--- config.mk ---
export PLATFORM = ihp-sg13g2
export DESIGN_NAME = data_mem_responder
export DESIGN_NICKNAME = d
export VERILOG_FILES = /design/src/rtl/data_mem_responder_pkg.sv /design/src/rtl/data_mem_responder_mem_lane_fmt.sv /design/src/rtl/data_mem_responder.sv
export SDC_FILE = /design/constraint.sdc
export NUM_CORES = 2
export LEC_CHECK = 0
export BUFFER_PORTS_ARGS = -buffer_cell sg13g2_buf_4
export CAP_MARGIN = 20
export CORE_ASPECT_RATIO = 1.1
export CORE_MARGIN = 22
export CORE_UTILIZATION = 30
export CTS_CLUSTER_DIAMETER = 100
export DETAILED_ROUTE_END_ITERATION = 10
export MAX_ROUTING_LAYER = Metal4
export PLACE_DENSITY_LB_ADDON = 0.12
export SLEW_MARGIN = 20
export SYNTH_ARGS = -nofsm -noshare
export SYNTH_HDL_FRONTEND = slang
export SYNTH_SLANG_ARGS = --single-unit
--- constraint.sdc ---
create_clock -name clk -period 2.7 [get_ports clk]
set_clock_uncertainty 0.05 [all_clocks]
set_input_delay 0.135 -clock clk [delete_from_list [all_inputs] [get_ports clk]]
set_output_delay 0.135 -clock clk [all_outputs]
set_load 0.1 [all_outputs]
--- src/rtl/data_mem_responder_pkg.sv ---
// rtl/data_mem_responder_pkg.sv - shared funct3 and FSM state encodings
// Ports: none (package).
package data_mem_responder_pkg;

  // RV32I load funct3 encodings
  localparam logic [2:0] F3_LB  = 3'b000;
  localparam logic [2:0] F3_LH  = 3'b001;
  localparam logic [2:0] F3_LW  = 3'b010;
  localparam logic [2:0] F3_LBU = 3'b100;
  localparam logic [2:0] F3_LHU = 3'b101;

  // RV32I store funct3 encodings
  localparam logic [2:0] F3_SB  = 3'b000;
  localparam logic [2:0] F3_SH  = 3'b001;
  localparam logic [2:0] F3_SW  = 3'b010;

  typedef enum logic [1:0] {
    ST_IDLE = 2'd0,
    ST_WAIT = 2'd1,
    ST_RESP = 2'd2
  } state_e;

endpackage

--- src/rtl/data_mem_responder_mem_lane_fmt.sv ---
// rtl/data_mem_responder_mem_lane_fmt.sv - byte-lane alignment, load extension, error detection
// Ports:
//   is_write  in   1 = store, 0 = load
//   funct3    in   RV32I load/store funct3
//   addr_lo   in   byte offset within the word
//   wdata     in   right-aligned store data
//   rword     in   full memory word at the addressed location
//   wmask     out  byte-lane write enables (all zero for loads and errors)
//   wdata_al  out  store data shifted into its byte lanes
//   rdata     out  extracted and extended load data (zero for stores and errors)
//   err       out  misaligned access or illegal funct3
module mem_lane_fmt
  import data_mem_responder_pkg::*;
#(
  parameter int N = 32
) (
  input  logic           is_write,
  input  logic [2:0]     funct3,
  input  logic [1:0]     addr_lo,
  input  logic [N-1:0]   wdata,
  input  logic [N-1:0]   rword,
  output logic [N/8-1:0] wmask,
  output logic [N-1:0]   wdata_al,
  output logic [N-1:0]   rdata,
  output logic           err
);

  logic           illegal_f3;
  logic           misalign;
  logic [4:0]     shamt;
  logic [N/8-1:0] base_mask;
  logic [N-1:0]   shifted;

  always_comb begin
    if (is_write) begin
      illegal_f3 = (funct3 > F3_SW);
    end else begin
      illegal_f3 = !(funct3 == F3_LB || funct3 == F3_LH || funct3 == F3_LW ||
                     funct3 == F3_LBU || funct3 == F3_LHU);
    end

    // funct3[1:0] encodes the access size for every legal load/store
    misalign = ((funct3[1:0] == 2'b01) && addr_lo[0]) ||
               ((funct3[1:0] == 2'b10) && (addr_lo != 2'b00));
    err = illegal_f3 || misalign;

    shamt = {addr_lo, 3'b000};

    case (funct3[1:0])
      2'b00:   base_mask = {{(N/8-1){1'b0}}, 1'b1};
      2'b01:   base_mask = {{(N/8-2){1'b0}}, 2'b11};
      default: base_mask = '1;
    endcase

    wmask    = (is_write && !err) ? (base_mask << addr_lo) : '0;
    wdata_al = wdata << shamt;

    shifted = rword >> shamt;
    case (funct3)
      F3_LB:   rdata = {{(N-8){shifted[7]}}, shifted[7:0]};
      F3_LH:   rdata = {{(N-16){shifted[15]}}, shifted[15:0]};
      F3_LW:   rdata = shifted;
      F3_LBU:  rdata = {{(N-8){1'b0}}, shifted[7:0]};
      F3_LHU:  rdata = {{(N-16){1'b0}}, shifted[15:0]};
      default: rdata = '0;
    endcase
    if (is_write || err) begin
      rdata = '0;
    end
  end

endmodule

--- src/rtl/data_mem_responder.sv ---
// rtl/data_mem_responder.sv - single-outstanding load/store memory responder with wait states
// Ports:
//   clk, rst               clock, synchronous active-low reset
//   req_valid/req_ready    request handshake (ready only in IDLE and out of reset)
//   req_write, req_addr    store/load select, byte address
//   req_funct3, req_wdata  RV32I size/sign code, right-aligned store data
//   rsp_valid/rsp_ready    response handshake
//   rsp_rdata, rsp_err     extended load data, error flag
module data_mem_responder
  import data_mem_responder_pkg::*;
#(
  parameter int N           = 32,
  parameter int MEM_ADDR    = 8,
  parameter int WAIT_CYCLES = 2
) (
  input  logic                clk,
  input  logic                rst,
  input  logic                req_valid,
  output logic                req_ready,
  input  logic                req_write,
  input  logic [MEM_ADDR-1:0] req_addr,
  input  logic [2:0]          req_funct3,
  input  logic [N-1:0]        req_wdata,
  output logic                rsp_valid,
  input  logic                rsp_ready,
  output logic [N-1:0]        rsp_rdata,
  output logic                rsp_err
);

  localparam int         DEPTH     = 2 ** (MEM_ADDR - 2);
  localparam logic [3:0] WAIT_INIT = 4'(WAIT_CYCLES);

  logic [N-1:0] mem_q [DEPTH];

  state_e              state_q, state_d;
  logic [3:0]          cnt_q, cnt_d;
  logic                wr_q, wr_d;
  logic [MEM_ADDR-1:0] addr_q, addr_d;
  logic [2:0]          f3_q, f3_d;
  logic [N-1:0]        wdata_q, wdata_d;
  logic                rsp_valid_q, rsp_valid_d;
  logic [N-1:0]        rsp_rdata_q, rsp_rdata_d;
  logic                rsp_err_q, rsp_err_d;

  logic                accept;
  logic                enter_resp;
  logic                cur_write;
  logic [MEM_ADDR-1:0] cur_addr;
  logic [2:0]          cur_f3;
  logic [N-1:0]        cur_wdata;
  logic [N/8-1:0]      lane_wmask;
  logic [N-1:0]        lane_wdata;
  logic [N-1:0]        lane_rdata;
  logic                lane_err;

  assign req_ready = rst && (state_q == ST_IDLE);
  assign accept    = req_valid && req_ready;
  assign rsp_valid = rsp_valid_q;
  assign rsp_rdata = rsp_rdata_q;
  assign rsp_err   = rsp_err_q;

  // With zero wait states the access completes on the accept edge itself,
  // so the lane formatter must see the live request rather than the latch.
  assign cur_write = (state_q == ST_IDLE) ? req_write  : wr_q;
  assign cur_addr  = (state_q == ST_IDLE) ? req_addr   : addr_q;
  assign cur_f3    = (state_q == ST_IDLE) ? req_funct3 : f3_q;
  assign cur_wdata = (state_q == ST_IDLE) ? req_wdata  : wdata_q;

  mem_lane_fmt #(.N(N)) u_lane_fmt (
    .is_write (cur_write),
    .funct3   (cur_f3),
    .addr_lo  (cur_addr[1:0]),
    .wdata    (cur_wdata),
    .rword    (mem_q[cur_addr[MEM_ADDR-1:2]]),
    .wmask    (lane_wmask),
    .wdata_al (lane_wdata),
    .rdata    (lane_rdata),
    .err      (lane_err)
  );

  always_comb begin
    state_d     = state_q;
    cnt_d       = cnt_q;
    wr_d        = wr_q;
    addr_d      = addr_q;
    f3_d        = f3_q;
    wdata_d     = wdata_q;
    rsp_valid_d = rsp_valid_q;
    rsp_rdata_d = rsp_rdata_q;
    rsp_err_d   = rsp_err_q;
    enter_resp  = 1'b0;

    case (state_q)
      ST_IDLE: begin
        if (accept) begin
          wr_d    = req_write;
          addr_d  = req_addr;
          f3_d    = req_funct3;
          wdata_d = req_wdata;
          if (WAIT_CYCLES == 0) begin
            state_d    = ST_RESP;
            enter_resp = 1'b1;
          end else begin
            state_d = ST_WAIT;
            cnt_d   = WAIT_INIT;
          end
        end
      end
      ST_WAIT: begin
        // counter holds the remaining wait cycles including the current one
        if (cnt_q <= 4'd1) begin
          state_d    = ST_RESP;
          cnt_d      = 4'd0;
          enter_resp = 1'b1;
        end else begin
          cnt_d = cnt_q - 4'd1;
        end
      end
      ST_RESP: begin
        if (rsp_ready) begin
          state_d     = ST_IDLE;
          rsp_valid_d = 1'b0;
          rsp_rdata_d = '0;
          rsp_err_d   = 1'b0;
        end
      end
      default: state_d = ST_IDLE;
    endcase

    if (enter_resp) begin
      rsp_valid_d = 1'b1;
      rsp_rdata_d = lane_rdata;
      rsp_err_d   = lane_err;
    end
  end

  always_ff @(posedge clk) begin
    if (!rst) begin
      state_q     <= ST_IDLE;
      cnt_q       <= 4'd0;
      wr_q        <= 1'b0;
      addr_q      <= '0;
      f3_q        <= 3'b000;
      wdata_q     <= '0;
      rsp_valid_q <= 1'b0;
      rsp_rdata_q <= '0;
      rsp_err_q   <= 1'b0;
    end else begin
      state_q     <= state_d;
      cnt_q       <= cnt_d;
      wr_q        <= wr_d;
      addr_q      <= addr_d;
      f3_q        <= f3_d;
      wdata_q     <= wdata_d;
      rsp_valid_q <= rsp_valid_d;
      rsp_rdata_q <= rsp_rdata_d;
      rsp_err_q   <= rsp_err_d;
    end
  end

  // Stores commit on the edge entering RESP; wmask is zero for loads/errors.
  always_ff @(posedge clk) begin
    if (!rst) begin
      for (int w = 0; w < DEPTH; w++) begin
        mem_q[w] <= '0;
      end
    end else if (enter_resp) begin
      for (int b = 0; b < N / 8; b++) begin
        if (lane_wmask[b]) begin
          mem_q[cur_addr[MEM_ADDR-1:2]][8*b +: 8] <= lane_wdata[8*b +: 8];
        end
      end
    end
  end

endmodule

==> key figures <==
Worst setup path
  – Req. time, crit path: 2.99 ns
  – CP max stage delay: 0.29 ns
  – Slowest cell on crit path: nand3_1
  – Critical Path Most Common Cell: buf_8
  – Startpoint types: flip-flop
  – Worst path cell trace: or2_2, buf_8, buf_1, buf_2, mux2_1, buf_8, mux2_1, a22oi_1, nand3_1, a22oi_1, nand4_1, buf_4, mux4_1, a221oi_1, buf_2, buf_8, o21ai_1
  – Critical path class: flip-flop to flip-flop
  – Crit path capture type: flip-flop
  – Critical path arrival: 3.36 ns
  – CP Max Fanout: 8

STA
  – Fin. Hold Viols: 0
  – Final Max Tran Viols: 0
  – Fmax: 326 MHz
  – Setup TNS: -9.61 ns
  – Worst-Margin Slew: 0.610 ns
  – Slew headroom: 75.7%
  – Max-fanout violation count: 0
  – Crit share post-route: 114%
  – Worst setup margin: -0.369 ns
  – Final min period: 3.07 ns
  – Setup-failing EPs final: 32
  – RSZ-0062 raised after global routing: true

Floorplanning
  – Die ar.: 0.726 mm2
  – Top Ports: 83
  – Die Y: 891 um
  – Starting density of the core: 30.0%
  – Die W: 814 um
  – Well tap count: 0
  – Row cnt: 224
  – Core ar.: 0.652 mm2

Layout
  – Register area: 0.104 mm2
  – Area grow syn2layout: 28.5%
  – Nets: 14500
  – Finished Layout Cells: 14600
  – Share of cells above drive strength 1: 14.1%
  – Fin area: 0.252 mm2
  – Fillers: 40400
  – Commonest non-fill, non-tap cells in the layout: dfrbpq_1 (2132), tiehi (2132), nand3_1 (1623)
  – Multi-input gate area: 0.0773 mm2

Power
  – P_sw: 0.0155 W
  – Clock Power Share: 39.1%
  – Sequential share of power: 52.4%
  – Logic pwr share: 8.5%
  – Sw frac: 18.9%
  – Maximum vdd drop: 9.77 mV
  – Int Pwr: 0.0665 W
  – Pwr dens: 326 mW/mm2
  – Pleak: 26700 nW

Clock network
  – Max Root-Sink Buffers: 4
  – CTS H-tree lvls: 6
  – Reg clk slew, reported paths: 0.03 ns
  – CTS tree: done
  – Skew-Pair Late Insertion Delay: 0.47 ns
  – CTS root buf: buf_16
  – Sink Count: 2132
  – Inserted Clock Buffers: 341

GRT
  – First-pass GRT wire length: 850 mm
  – Largest net degree at the start of global routing: 9
  – Overflow after GRT: 0
  – Vias in the first global route: 94800
  – GRT Util Overall: 14.4%
  – Initial antenna violation count: 17

Detailed routing
  – Final WL: 611 mm
  – Initial detailed-routing violation count: 5168
  – Wire length per cell: 42.0 um
  – Vias: 90500
  – Detailed Routing Iterations Pass 1: 5
  – DRC viols: 0
  – Via/cell ratio: 6.22
  – Post-route ant nets: 0

Status
  – Failing checks: setup timing
  – Outcome: complete, but fails checks

Min path
  – Class of the worst hold path: flip-flop to flip-flop

Yosys
  – Seq cells post-synth: 2132
  – Post-synth top area share: 53.3%
  – Seq/Total Area, Yosys: 53.3%
  – Leading area contributor after synthesis: dfrbpq_1
  – Synth Instances: 10600
  – Synth unique cells: 35
  – Ys Warns: 1
  – Post-synthesis area per instance: 18.6 um2
  – Top post-synthesis cells by area: dfrbpq_1 (53%), mux2_1 (12%), nand3_1 (7.5%)
  – Cell Area, Synth: 0.196 mm2

Place
  – Dpl cells: 14000
  – Dpl ws: -0.551 ns
  – Final HPWL DP: 475 mm
  – Buffers added on ports: 82
  – GP Congestion: 0.616
  – Area after DPL: 0.231 mm2

Run
  – Number of max-cap violations: 0
## flip-flops by register name, indices dropped and copies added, names as in the netlist, 2 cells and up
signal and cells:
wdata_q 32, state_q 2, cnt_q 4, f3_q 3, addr_q 8, mem_q 2048, rsp_rdata 32
## power by group through the flow
stage / registers [W] / clock network (W) / logic, W
floorplan: 0.0433 / 0 / 0.00287
global placement: 0.0433 / 0 / 0.00660
detailed placement: 0.0433 / 0 / 0.00662
CTS: 0.0429 / 0.0321 / 0.00690
global route: 0.0429 / 0.0334 / 0.00752
finish: 0.0429 / 0.0321 / 0.00697
## kinds of logic after synthesis
kind of cell    synth area share [%]
other cells                  0.00371
buf+inv                         7.34
mux                             12.2
simple gates                    16.4
flops                           53.3
compound gates                  10.7
## synth_stat cells, drive strengths merged
library cell / count
a21oi: 122
a21o: 33
a22oi: 736
a221oi: 37
nand3b: 2
o21ai: 1202
nor2: 70
and2: 1081
buf: 1406
tiehi: 1
nor4: 25
nor3: 92
or3: 1
dfrbpq: 2132
nand3: 1623
nand4: 198
or4: 8
mux4: 2
or2: 16
nand2: 267
nor2b: 33
nand2b: 25
mux2: 1310
inv: 52
and4: 58
and3: 19
## through the flow
step | total power [W] | utilization (%) | hold WS (ns)
finish | 0.0820 | 38.6 | 0.234
global route | 0.0838 | 38.6 | 0.0806
CTS | 0.0820 | 38.5 | 0.0678
detailed placement | 0.0499 | 35.4 | 0.229
global placement | 0.0499 | 35.4 | 0.226
floorplan | 0.0461 | - | 0.195
## final timing paths
kind	from	to	slack, ns	cells past startpoint
max	state_q[1]$_SDFFE_PN0P_	rsp_rdata[18]$_SDFFE_PN0P_	-0.37	17
max reg2reg	state_q[1]$_SDFFE_PN0P_	rsp_rdata[18]$_SDFFE_PN0P_	-0.37	17
min	mem_q[57][6]$_SDFFCE_PN0P_	mem_q[57][6]$_SDFFCE_PN0P_	0.23	2
min reg2reg	mem_q[57][6]$_SDFFCE_PN0P_	mem_q[57][6]$_SDFFCE_PN0P_	0.23	2
## critical path: cells and delay by family (launching register included)
family	cells	cell delay (ns)
flops	1	0.18
compound gates	4	0.53
mux	3	0.57
buf+inv	7	0.85
simple gates	3	0.76
## cell type report
type,count,share of cell area (%)
clock inverter,5,0.0137
antenna,9,0.0195
timing repair buffer,2870,14.4
multi-input combinational,6960,30.7
sequential,2132,41.5
tie,2132,6.15
clock buffer,394,7.09
inverter,52,0.112
## per-layer routing
layer | track usage (%) | part of all wire (%) | routed length, um
Metal5 | - | 0 | 0
Metal4 | 0.447 | 3.3 | 20200
Metal3 | 17.6 | 46 | 281000
Metal2 | 24.6 | 51 | 310000
## what timing repair did
item,CTS,global route
setup buffers,69,35
hold buffers,56,0
pin swaps,77,46
endpoints found under the hold margin,67,0
endpoints found under the setup margin,97,1075
resized for setup,125,51
No activity file was read; power rests on OpenSTA's default activity.
